**src/rtl/sram_arb_pkg.sv**
```systemverilog
// Shared types and defaults for the two-requester SRAM arbiter.
// Holds the arbiter state encoding, requester id type and width defaults.
package sram_arb_pkg;

    typedef enum logic [1:0] {
        IDLE,
        OWN0,
        OWN1
    } arb_state_t;

    typedef logic req_id_t;

    localparam int unsigned ADDR_W_DEF = 4;
    localparam int unsigned DATA_W_DEF = 8;
    localparam int unsigned CNT_W      = 4;

    function automatic arb_state_t own_state(input req_id_t id);
        return id ? OWN1 : OWN0;
    endfunction

endpackage

```
**src/rtl/sram_arbiter.sv**
```systemverilog
// Two-requester round-robin arbiter with bounded burst lock for a
// single-port SRAM (combinational read, synchronous write).
// Ports: clk, rst_n (async active-low); reqN_valid/ready/we/addr/wdata
// per requester; rspN_valid/rdata registered read returns;
// mem_we/mem_addr/mem_wdata drive the SRAM, mem_rdata comes back.
module sram_arbiter
    import sram_arb_pkg::*;
#(
    parameter int unsigned ADDR_W    = ADDR_W_DEF,
    parameter int unsigned DATA_W    = DATA_W_DEF,
    parameter int unsigned MAX_BURST = 4
) (
    input  logic              clk,
    input  logic              rst_n,
    input  logic              req0_valid,
    output logic              req0_ready,
    input  logic              req0_we,
    input  logic [ADDR_W-1:0] req0_addr,
    input  logic [DATA_W-1:0] req0_wdata,
    input  logic              req1_valid,
    output logic              req1_ready,
    input  logic              req1_we,
    input  logic [ADDR_W-1:0] req1_addr,
    input  logic [DATA_W-1:0] req1_wdata,
    output logic              rsp0_valid,
    output logic [DATA_W-1:0] rsp0_rdata,
    output logic              rsp1_valid,
    output logic [DATA_W-1:0] rsp1_rdata,
    output logic              mem_we,
    output logic [ADDR_W-1:0] mem_addr,
    output logic [DATA_W-1:0] mem_wdata,
    input  logic [DATA_W-1:0] mem_rdata
);

    arb_state_t        st_q, st_d;
    req_id_t           last_q, last_d;
    logic [CNT_W-1:0]  cnt_q, cnt_d;
    logic              rsp0_valid_q, rsp1_valid_q;
    logic [DATA_W-1:0] rsp0_rdata_q, rsp1_rdata_q;

    logic              win_vld;
    req_id_t           win_id;
    logic              win_we;
    logic [ADDR_W-1:0] win_addr;
    logic [DATA_W-1:0] win_wdata;
    logic              at_limit;

    assign at_limit = (cnt_q == CNT_W'(MAX_BURST));

    // Owner keeps the SRAM until its run hits the limit while the
    // other side waits; a solo requester is never forced off.
    always_comb begin
        win_vld = 1'b0;
        win_id  = last_q;
        case (st_q)
            OWN0: begin
                if (req0_valid && !(at_limit && req1_valid)) begin
                    win_vld = 1'b1;
                    win_id  = 1'b0;
                end else if (req1_valid) begin
                    win_vld = 1'b1;
                    win_id  = 1'b1;
                end else if (req0_valid) begin
                    win_vld = 1'b1;
                    win_id  = 1'b0;
                end
            end
            OWN1: begin
                if (req1_valid && !(at_limit && req0_valid)) begin
                    win_vld = 1'b1;
                    win_id  = 1'b1;
                end else if (req0_valid) begin
                    win_vld = 1'b1;
                    win_id  = 1'b0;
                end else if (req1_valid) begin
                    win_vld = 1'b1;
                    win_id  = 1'b1;
                end
            end
            default: begin
                if (req0_valid && req1_valid) begin
                    win_vld = 1'b1;
                    win_id  = ~last_q;
                end else if (req0_valid) begin
                    win_vld = 1'b1;
                    win_id  = 1'b0;
                end else if (req1_valid) begin
                    win_vld = 1'b1;
                    win_id  = 1'b1;
                end
            end
        endcase
        // Nothing is accepted while reset is held.
        if (!rst_n) begin
            win_vld = 1'b0;
        end
    end

    assign req0_ready = win_vld && (win_id == 1'b0);
    assign req1_ready = win_vld && (win_id == 1'b1);

    assign win_we    = win_id ? req1_we    : req0_we;
    assign win_addr  = win_id ? req1_addr  : req0_addr;
    assign win_wdata = win_id ? req1_wdata : req0_wdata;

    assign mem_we    = win_vld && win_we;
    assign mem_addr  = win_vld ? win_addr  : '0;
    assign mem_wdata = win_vld ? win_wdata : '0;

    always_comb begin
        st_d   = IDLE;
        last_d = last_q;
        cnt_d  = '0;
        if (win_vld) begin
            st_d   = own_state(win_id);
            last_d = win_id;
            if (st_q == own_state(win_id)) begin
                cnt_d = at_limit ? cnt_q : cnt_q + CNT_W'(1);
            end else begin
                cnt_d = CNT_W'(1);
            end
        end
    end

    always_ff @(posedge clk or negedge rst_n) begin
        if (!rst_n) begin
            st_q         <= IDLE;
            last_q       <= 1'b1;
            cnt_q        <= '0;
            rsp0_valid_q <= 1'b0;
            rsp1_valid_q <= 1'b0;
            rsp0_rdata_q <= '0;
            rsp1_rdata_q <= '0;
        end else begin
            st_q         <= st_d;
            last_q       <= last_d;
            cnt_q        <= cnt_d;
            rsp0_valid_q <= 1'b0;
            rsp1_valid_q <= 1'b0;
            if (win_vld && !win_we) begin
                if (win_id) begin
                    rsp1_valid_q <= 1'b1;
                    rsp1_rdata_q <= mem_rdata;
                end else begin
                    rsp0_valid_q <= 1'b1;
                    rsp0_rdata_q <= mem_rdata;
                end
            end
        end
    end

    assign rsp0_valid = rsp0_valid_q;
    assign rsp1_valid = rsp1_valid_q;
    assign rsp0_rdata = rsp0_rdata_q;
    assign rsp1_rdata = rsp1_rdata_q;

endmodule

```
**config.mk**
```make
export PLATFORM = ihp-sg13g2
export DESIGN_NAME = sram_arbiter
export DESIGN_NICKNAME = d
export VERILOG_FILES = /design/src/rtl/sram_arb_pkg.sv /design/src/rtl/sram_arbiter.sv
export SDC_FILE = /design/constraint.sdc
export NUM_CORES = 1
export LEC_CHECK = 0
export BUFFER_PORTS_ARGS = -buffer_cell sg13g2_buf_2
export CELL_PAD_IN_SITES_DETAIL_PLACEMENT = 0
export CELL_PAD_IN_SITES_GLOBAL_PLACEMENT = 1
export CORE_ASPECT_RATIO = 1.1
export CORE_MARGIN = 24
export CORE_UTILIZATION = 38
export DETAILED_ROUTE_END_ITERATION = 7
export GPL_TIMING_DRIVEN = 0
export PLACE_DENSITY = 0.88
export SLEW_MARGIN = 10
export SYNTH_ARGS = -nofsm -noshare
export SYNTH_HDL_FRONTEND = slang
export SYNTH_SLANG_ARGS = --single-unit
```
**constraint.sdc**
```tcl
create_clock -name clk -period 3.2 [get_ports clk]
set_input_delay 0.48 -clock clk [delete_from_list [all_inputs] [get_ports clk]]
set_output_delay 0.48 -clock clk [all_outputs]
set_load 0.02 [all_outputs]
```
==> metrics.md, run 1 <==
| Metric | Value |
|---|---|
| Status | `complete, no violations` |
| Number of diodes | `0` |
| Period utilisation layout | `about three quarters` |
| CP Capture Type | `primary output` |
| CP Max Fanout | `8` |
| Die Ht | `~130 um` |
| Largest stage delay, worst path | `roughly 0.25 ns` |
| Reg area | `about 1200 um2` |
| Post-synth top area share | `a little over half` |
| PwrDens | `~300 nW/um2` |
| DR pass1 iterations | `4` |
| Post-Synthesis Cells | `132` |
| Global-route wire length before repair | `8.409 mm` |
| Root buffer selected by CTS | `buf_4` |
| Final nets | `around 260` |
| Fillers | `343` |
| Die width | `between 100 and 150 um` |
| Initial Util | `about two fifths` |
| Worst skew pair latency | `between 0.15 and 0.2 ns` |
| CP dominant cell by count | `buf_1` |
| Worst rel slew slack | `approximately 87%` |
| TritonCTS clock tree | `done` |
| Syn Area/Cell | `between 15 and 20 um2` |
| Worst-path clk slew | `roughly 0.040 ns` |
| Mapped Area | `2342 um2` |
| Synthesized flop and latch total | `25` |
| Area of the multi-input gates | `just over 900 um2` |
| Pins over their fanout limit | `0` |
| Worst setup SP type | `primary input` |
| Final hold slack | `about 0.32 ns` |
| Longest Clk Path Bufs | `2` |
| Critical path type | `in2out` |
| Share of cells above drive strength 1 | `a little under two fifths` |
| Maximum clock frequency | `0.4161 GHz` |
| TritonCTS Buffers | `5` |
| Worst Tran Pin Value | `0.3376 ns` |
| Dpl hpwl | `slightly below 5 mm` |
| Top FF cell, synth | `dfrbpq_1` |
| Worst path cell trace | `buf_2, buf_1, buf_1, inv_1, a21oi_1, nand2b_2, buf_4, buf_1, o21ai_1, buf_2` |
| DR vias | `~1200` |
| Top-count cell post-synth | `dfrbpq_1` |
| Worst Clk Skew | `roughly 0.0033 ns` |
| Top cells by area, synth | `dfrbpq_1 (52%), mux2_1 (13%), o21ai_1 (6.6%), nand3_1 (5.8%), inv_1 (4.9%)` |
| Setup TNS | `0 ns` |
| WL/cell | `around 27 um` |
| DR vias/cell | `roughly 5.3` |
| Antenna viol nets, final | `0` |
| Hold-fix buffers at CTS | `0` |
| Placed instance area | `3043 um2` |
| Initial antenna violation count | `0` |
| # Taps | `0` |
| Leakage | `191.1 nW` |
| Post-synth net total | `170` |
| PnR worst setup slack | `~0.8 ns` |
| Tot GR Track Use | `between 4 and 5%` |
| IO Port Bufs | `70` |
| Core Area | `5906 um2` |
| Maximum VDD drop | `between 0.002 and 0.003 V` |
| Post-layout minimum cycle time | `approximately 2.4 ns` |
| Yosys cell types | `23` |
| Design Power | `around 0.94 mW` |
| Initial DRC Count | `32` |
| RePlAce Congestion | `about 0.59` |
| RSZ-0062 raised after global routing | `no` |
| Post CTS Setup Buffer Count | `0` |
| Max-Cap Viols | `0` |
| Die area | `between 15000 and 20000 um2` |
| Final Slew Violations | `0` |
| # setup viols final | `0` |
| Cell area after layout | `approximately 3100 um2` |
| Dominant cell type by area after synthesis | `dfrbpq_1` |
| Gates resized, CTS repair | `0` |
| Yosys warning count | `1` |
| H-Tree Depth | `2` |
| Hold Vio Cnt, Final | `0` |
| Post-Place Worst Slack | `0.7614 ns` |
| Top post-synthesis cells by count | `dfrbpq_1 (25), inv_1 (21), mux2_1 (17), o21ai_1 (17), nand3_1 (15)` |
| Largest net degree at the start of global routing | `9` |
| Number of clock sinks | `25` |
| Routed Wire Length | `approximately 6 mm` |
| FP Rows | `21` |
| # DRC | `0` |
| Grt total ovfl | `0` |
| Layout area overhead | `33.69%` |
| Critical Path RT | `approximately 2.7 ns` |
| Ports | `71` |
| Critical path arrival | `between 1.5 and 2 ns` |
| Hold WC Path Type | `reg2reg` |
| Register area share after synthesis | `between 50% and 60%` |
| Worst path slowest cell | `buf_1` |
| Number of global-route vias before repair | `roughly 1100` |
[stage by stage]
| stage | cells | util (%) |
|---|---|---|
| global route | 219 | 53.03 |
| finish | 219 | 53.03 |
| detailed placement | 211 | 51.52 |
| global placement | 202 | 50.41 |
| floorplan | 132 | - |
| CTS | 219 | 53.03 |
[final timing paths]
check / from / to / slack (ns) / cells after the start
min: rsp1_rdata[3] / rsp1_rdata[3] / 0.32 / 1
max: rst_n / mem_wdata[4] / 0.80 / 10
max reg2reg: cnt_q[0] / rsp0_rdata[1] / 1.70 / 8
max in group asynchronous: rst_n / rsp1_rdata[4] / 2.28 / 3
min in group asynchronous: rst_n / rsp0_valid / 0.64 / 2
min reg2reg: rsp1_rdata[3] / rsp1_rdata[3] / 0.32 / 1
[layer usage]
| layer | global-route usage (%) | vias to the layer above | wire length (um) |
|---|---|---|---|
| Metal5 | 0 | - | 0 |
| Metal1 | - | 644 | - |
| Metal4 | 0 | 0 | 35 |
| Metal2 | 12.85 | 512 | 3287 |
| Metal3 | 7.403 | 10 | 2530 |
[worst max-delay path, delay by kind of cell]
family / cells / cell delay (ns)
buf+inv: 7 / 0.91
compound gates: 2 / 0.36
simple gates: 1 / 0.16
[cells in the final DEF, fill, tap and decap left out]
cell and instances:
buf_2 72, dfrbpq_1 25, inv_1 24, o21ai_1 17, mux2_1 17, nand3_1 15, buf_1 10, buf_4 8
a21oi_1 6, nor3_1 6, xor2_1 3, nand3b_1 3, and2_1 2, nand2_1 2, nor2b_2 1, nor2_1 1
a221oi_1 1, nand2b_2 1, nor3_2 1, nand2b_1 1, and3_1 1, xnor2_1 1, nor4_1 1
[power breakdown]
group          internal [mW]  switching [mW]
Clock                 0.0605          0.0654
Sequential             0.526          0.0274
Combinational          0.120           0.138
[logic make-up (layout without fill, tap and decap cells)]
family	after synthesis	in the layout	share of synthesized area (%)
simple gates	35	35	14.72
flops	25	25	52.29
xor+xnor	4	4	2.479
compound gates	24	24	9.527
buf+inv	27	114	7.823
mux	17	17	13.17
[flip-flops by register name, indices dropped and copies added, names as in the netlist]
register / count
cnt_q: 4
last_q: 1
rsp0_rdata: 8
rsp0_valid: 1
rsp1_rdata: 8
rsp1_valid: 1
st_q: 2
[cell type report]
class / instances / area share [%]
Clock buffer: 5 / 2.318
Multi-Input combinational cell: 80 / 29.84
Sequential cell: 25 / 39.11
Clock inverter: 3 / 0.5214
Timing Repair Buffer: 79 / 22.36
Buffer: 6 / 2.202
Inverter: 21 / 3.650
Power figures use the tool's default switching activity.
==> run 2, diff against run 1 <==
--- a/config.mk
+++ b/config.mk
@@ -10,10 +10,10 @@
 export CELL_PAD_IN_SITES_GLOBAL_PLACEMENT = 1
 export CORE_ASPECT_RATIO = 1.1
 export CORE_MARGIN = 24
-export CORE_UTILIZATION = 38
+export CORE_UTILIZATION = 36
 export DETAILED_ROUTE_END_ITERATION = 7
 export GPL_TIMING_DRIVEN = 0
-export PLACE_DENSITY = 0.88
+export PLACE_DENSITY = 0.84
 export SLEW_MARGIN = 10
 export SYNTH_ARGS = -nofsm -noshare
 export SYNTH_HDL_FRONTEND = slang
==> constraint.sdc (replaced) <==
create_clock -name clk -period 2.5 [get_ports clk]
set_input_delay 0.375 -clock clk [delete_from_list [all_inputs] [get_ports clk]]
set_output_delay 0.375 -clock clk [all_outputs]
set_load 0.02 [all_outputs]
==> metrics.md, run 2 (synthesized netlist as in run 1, its figures left out) <==
| Metric | Value |
|---|---|
| Setup TNS | `0 ns` |
| Critical Path RT | `about 2.1 ns` |
| Root buffer selected by CTS | `buf_4` |
| Final nets | `256` |
| Maximum clock frequency | `~0.45 GHz` |
| Initial Util | `approximately two fifths` |
| Die width | `approximately 120 um` |
| Period utilisation layout | `between 80% and 90%` |
| Seq pwr share | `around 59%` |
| Hold Vio Cnt, Final | `0` |
| Internal power | `between 0.9 and 1 mW` |
| Hold WC Path Type | `reg2reg` |
| Grt total ovfl | `0` |
| TritonCTS clock tree | `done` |
| Worst-path clk slew | `0.05 ns` |
| Metal2 WL | `between 3 and 4 mm` |
| Net Sw Frac | `between 20% and 30%` |
| Global-route wire length before repair | `between 8 and 9 mm` |
| Antenna viol nets, final | `0` |
| DR vias | `~1200` |
| Largest net degree at the start of global routing | `9` |
| Critical path arrival | `1.83 ns` |
| Routed wl Metal3 | `roughly 2.8 mm` |
| Hold-fix buffers at CTS | `0` |
| Die area | `~17000 um2` |
| DR pass1 iterations | `4` |
| Number of clock sinks | `25` |
| Worst Tran Pin Value | `0.3668 ns` |
| Clock Power Share | `a little over an eighth` |
| Die Ht | `about 130 um` |
| CP Max Fanout | `8` |
| Worst skew pair latency | `between 0.15 and 0.2 ns` |
| Max-Cap Viols | `0` |
| TritonCTS Buffers | `5` |
| WL/cell | `27.00 um` |
| Status | `complete, no violations` |
| RePlAce Congestion | `just under 0.6` |
| Number of diodes | `0` |
| Worst rel slew slack | `between 80 and 90%` |
| Most common cell after layout, fill and taps aside | `buf_2` |
| Worst setup SP type | `primary input` |
| H-Tree Depth | `2` |
| Leakage | `a little over 200 nW` |
| DR vias/cell | `approximately 5.3` |
| Number of global-route vias before repair | `1294` |
| Pins over their fanout limit | `0` |
| FP Rows | `21` |
| Final Slew Violations | `0` |
| Gates resized, CTS repair | `0` |
| Longest Clk Path Bufs | `2` |
| Critical path type | `in2out` |
| # DRC | `0` |
| # Taps | `0` |
| Core Area | `a little over 6000 um2` |
| Worst Clk Skew | `0.003240 ns` |
| Initial DRC Count | `56` |
| Ports | `between 70 and 80` |
| P_sw | `between 0.2 and 0.3 mW` |
| Most frequent cells in the layout | `buf_2 (72), dfrbpq_1 (25), inv_1 (24), o21ai_1 (17), mux2_1 (17)` |
| Routed Wire Length | `5.913 mm` |
| Layout area overhead | `33.69%` |
| CP Capture Type | `primary output` |
| PwrDens | `384.4 nW/um2` |
| # setup viols final | `0` |
| IO Port Bufs | `70` |
| RSZ-0062 raised after global routing | `no` |
| Post CTS Setup Buffer Count | `0` |
| Design Power | `about 1.2 mW` |
| Maximum VDD drop | `0.001816 V` |
| DR WL Metal4 | `29 um` |
| Comb power frac | `about 28%` |
| Final hold slack | `approximately 0.32 ns` |
| Dpl hpwl | `4.946 mm` |
| Post-layout minimum cycle time | `~2.2 ns` |
| Initial antenna violation count | `0` |
| Share of cells above drive strength 1 | `between 30% and 40%` |
| Tot GR Track Use | `under 10%` |
[run 2: cell counts in the layout (fill, tap and decap cells not counted)]
Identical to the previous run, type by type.
[run 2: final timing paths]
kind / depth (start not counted) / slack (ns) / startpoint / to
worst max-delay path: 10 / 0.30 / rst_n / mem_wdata[2]
worst min-delay path: 2 / 0.32 / last_q / last_q
worst max register to register: 8 / 1.00 / cnt_q[0] / rsp0_rdata[6]
worst min register to register: 2 / 0.32 / last_q / last_q
max in group asynchronous: 4 / 1.39 / rst_n / rsp0_rdata[6]
min in group asynchronous: 2 / 0.54 / rst_n / rsp0_rdata[2]
[run 2: worst max-delay path, stage by stage]
cell,delay (ns)
buf_2,0.05
buf_1,0.16
buf_1,0.25
inv_1,0.07
a21oi_1,0.24
nand2b_2,0.16
buf_4,0.12
buf_1,0.14
o21ai_1,0.13
buf_2,0.13
[run 2: metal layers]
| metal | vias up | share of wire [%] | track usage (%) |
|---|---|---|---|
| Metal2 | 511 | 53 | 12.34 |
| Metal4 | 0 | 0.49 | 0 |
| Metal5 | - | 0 | 0 |
| Metal3 | 13 | 47 | 8.094 |
| Metal1 | 640 | - | - |
[run 2: power by group through the flow]
stage / logic, mW / clock network (mW) / registers, mW
2_1_floorplan: 0.129 / 0 / 0.764
3_3_place_gp: 0.327 / 0 / 0.714
3_5_place_dp: 0.335 / 0 / 0.717
4_1_cts: 0.336 / 0.166 / 0.711
5_1_grt: 0.359 / 0.179 / 0.719
6_report: 0.332 / 0.162 / 0.709
[run 2: final cells by class]
class | count | area (um2)
Fill cell | 354 | 2965
Sequential cell | 25 | 1225
Multi-Input combinational cell | 80 | 934.4
Timing Repair Buffer | 79 | 700.4
Inverter | 21 | 114.3
Clock buffer | 5 | 72.58
Buffer | 6 | 68.95
Clock inverter | 3 | 16.33
[run 2: per-stage QoR]
step           std cells  setup slack, ns  utilization, %  area (um2)
6_report             219           0.2991           51.37        3132
5_1_grt              219           0.1048           51.37        3132
3_3_place_gp         202           0.5691           48.84        2977
2_1_floorplan        132           0.9752               -        2342
4_1_cts              219           0.2856           51.37        3132
3_5_place_dp         211           0.2864           49.91        3043
==> run 3, diff against run 2 <==
==> constraint.sdc (replaced) <==
create_clock -name clk -period 2.5 [get_ports clk]
set_input_delay 0.375 -clock clk [delete_from_list [all_inputs] [get_ports clk]]
set_output_delay 0.375 -clock clk [all_outputs]
set_load 0.1 [all_outputs]
==> metrics.md, run 3 (synthesized netlist as in run 1, its figures left out) <==
| Metric | Value |
|---|---|
| Status | `complete, no violations` |
| # Taps | `0` |
| Number of clock sinks | `25` |
| PwrDens | `a little under 500 nW/um2` |
| Die Ht | `132.6 um` |
| Grt total ovfl | `0` |
| Longest Clk Path Bufs | `2` |
| Cells on worst reg2reg path | `8` |
| Pins over their fanout limit | `0` |
| Die width | `about 120 um` |
| Initial Util | `38.42%` |
| DR vias/cell | `approximately 5.3` |
| FP Rows | `21` |
| Antenna viol nets, final | `0` |
| CP Capture Type | `primary output` |
| Core Area | `between 6000 and 7000 um2` |
| Global-route wire length before repair | `between 8 and 9 mm` |
| Worst skew pair latency | `around 0.19 ns` |
| Worst Clk Skew | `approximately 0.0032 ns` |
| Maximum clock frequency | `about 0.45 GHz` |
| Final Slew Violations | `0` |
| Critical Path RT | `2.12 ns` |
| H-Tree Depth | `2` |
| Max-Cap Viols | `0` |
| Maximum VDD drop | `0.003535 V` |
| Share of cells above drive strength 1 | `38.36%` |
| Critical path type | `in2out` |
| RePlAce Congestion | `0.5852` |
| Utilization after layout | `between 50% and 60%` |
| Hold WC Path Type | `reg2reg` |
| Initial antenna violation count | `0` |
| Tot GR Track Use | `approximately 5.0%` |
| # DRC | `0` |
| Worst rel slew slack | `between 80% and 90%` |
| Dpl hpwl | `4.946 mm` |
| Hold Vio Cnt, Final | `0` |
| Final nets | `around 260` |
| Number of global-route vias before repair | `1294` |
| Post CTS Setup Buffer Count | `0` |
| Period utilisation layout | `88.06%` |
| Setup TNS | `0 ns` |
| Hold-fix buffers at CTS | `0` |
| Post-layout minimum cycle time | `about 2.2 ns` |
| Largest net degree at the start of global routing | `9` |
| Routed Wire Length | `5.921 mm` |
| Leakage | `approximately 200 nW` |
| Worst Tran Pin Value | `approximately 0.36 ns` |
| TritonCTS Buffers | `5` |
| TritonCTS clock tree | `done` |
| RSZ-0062 raised after global routing | `no` |
| Critical path arrival | `roughly 1.8 ns` |
| Root buffer selected by CTS | `buf_4` |
| Most frequent cells in the layout | `buf_2 (72), dfrbpq_1 (25), inv_1 (24), o21ai_1 (17), mux2_1 (17)` |
| Ports | `71` |
| Hold path depth | `2` |
| CP Max Fanout | `8` |
| DR vias | `roughly 1200` |
| Most common cell after layout, fill and taps aside | `buf_2` |
| Initial DRC Count | `56` |
| Gates resized, CTS repair | `0` |
| Worst setup SP type | `primary input` |
| WL/cell | `~27 um` |
| Number of diodes | `0` |
| Layout area overhead | `33.93%` |
| Die area | `approximately 17000 um2` |
| DR pass1 iterations | `4` |
| Worst-path clk slew | `about 0.05 ns` |
| # setup viols final | `0` |
| IO Port Bufs | `70` |
run 3: cell count changes in the layout (fill, tap and decap cells not counted):
cell     before  now
a21oi_2       0    1
a21oi_1       6    5
run 3: final cells by class:
| type | count | area [um2] |
|---|---|---|
| Buffer | 6 | 68.95 |
| Clock buffer | 5 | 72.58 |
| Clock inverter | 3 | 16.33 |
| Fill cell | 352 | 2959 |
| Inverter | 21 | 114.3 |
| Multi-Input combinational cell | 80 | 939.9 |
| Sequential cell | 25 | 1225 |
| Timing Repair Buffer | 79 | 700.4 |
run 3: power by group:
group | total (mW) | internal [mW] | switching [mW]
Sequential | 0.709 | 0.673 | 0.0359
Combinational | 0.686 | 0.156 | 0.530
Clock | 0.162 | 0.0775 | 0.0846
run 3: per-layer routing:
layer / wire (um) / GRT usage (%) / vias up
Metal5: 0 / 0 / -
Metal4: 29 / 0 / 0
Metal3: 2779 / 8.094 / 13
Metal2: 3112 / 12.34 / 511
Metal1: - / - / 640
run 3: worst paths after layout:
kind	startpoint	to	slack (ns)
max	rst_n	mem_wdata[2]	0.30
min	last_q	last_q	0.32
max reg2reg	cnt_q[0]	rsp0_rdata[6]	1.00
min reg2reg	last_q	last_q	0.32
max in group asynchronous	rst_n	rsp0_rdata[6]	1.39
min in group asynchronous	rst_n	rsp0_rdata[2]	0.54
run 3: critical path, stage by stage:
cell	delay (ns)
buf_2	0.05
buf_1	0.16
buf_1	0.25
inv_1	0.08
a21oi_2	0.15
nand2b_2	0.13
buf_4	0.11
buf_1	0.14
o21ai_1	0.13
buf_2	0.24
run 3: through the flow:
| step | worst slack (ns) | total power, mW | area [um2] | instances | hold slack [ns] |
|---|---|---|---|---|---|
| 2_1_floorplan | 0.4246 | 1.245 | 2342 | 132 | 0.2958 |
| 3_3_place_gp | 0.4527 | 1.395 | 2977 | 202 | 0.3078 |
| 3_5_place_dp | 0.1699 | 1.406 | 3043 | 211 | 0.3089 |
| 4_1_cts | 0.1691 | 1.566 | 3132 | 219 | 0.3238 |
| 5_1_grt | 0.1288 | 1.611 | 3137 | 219 | 0.3343 |
| 6_report | 0.2986 | 1.558 | 3137 | 219 | 0.3216 |
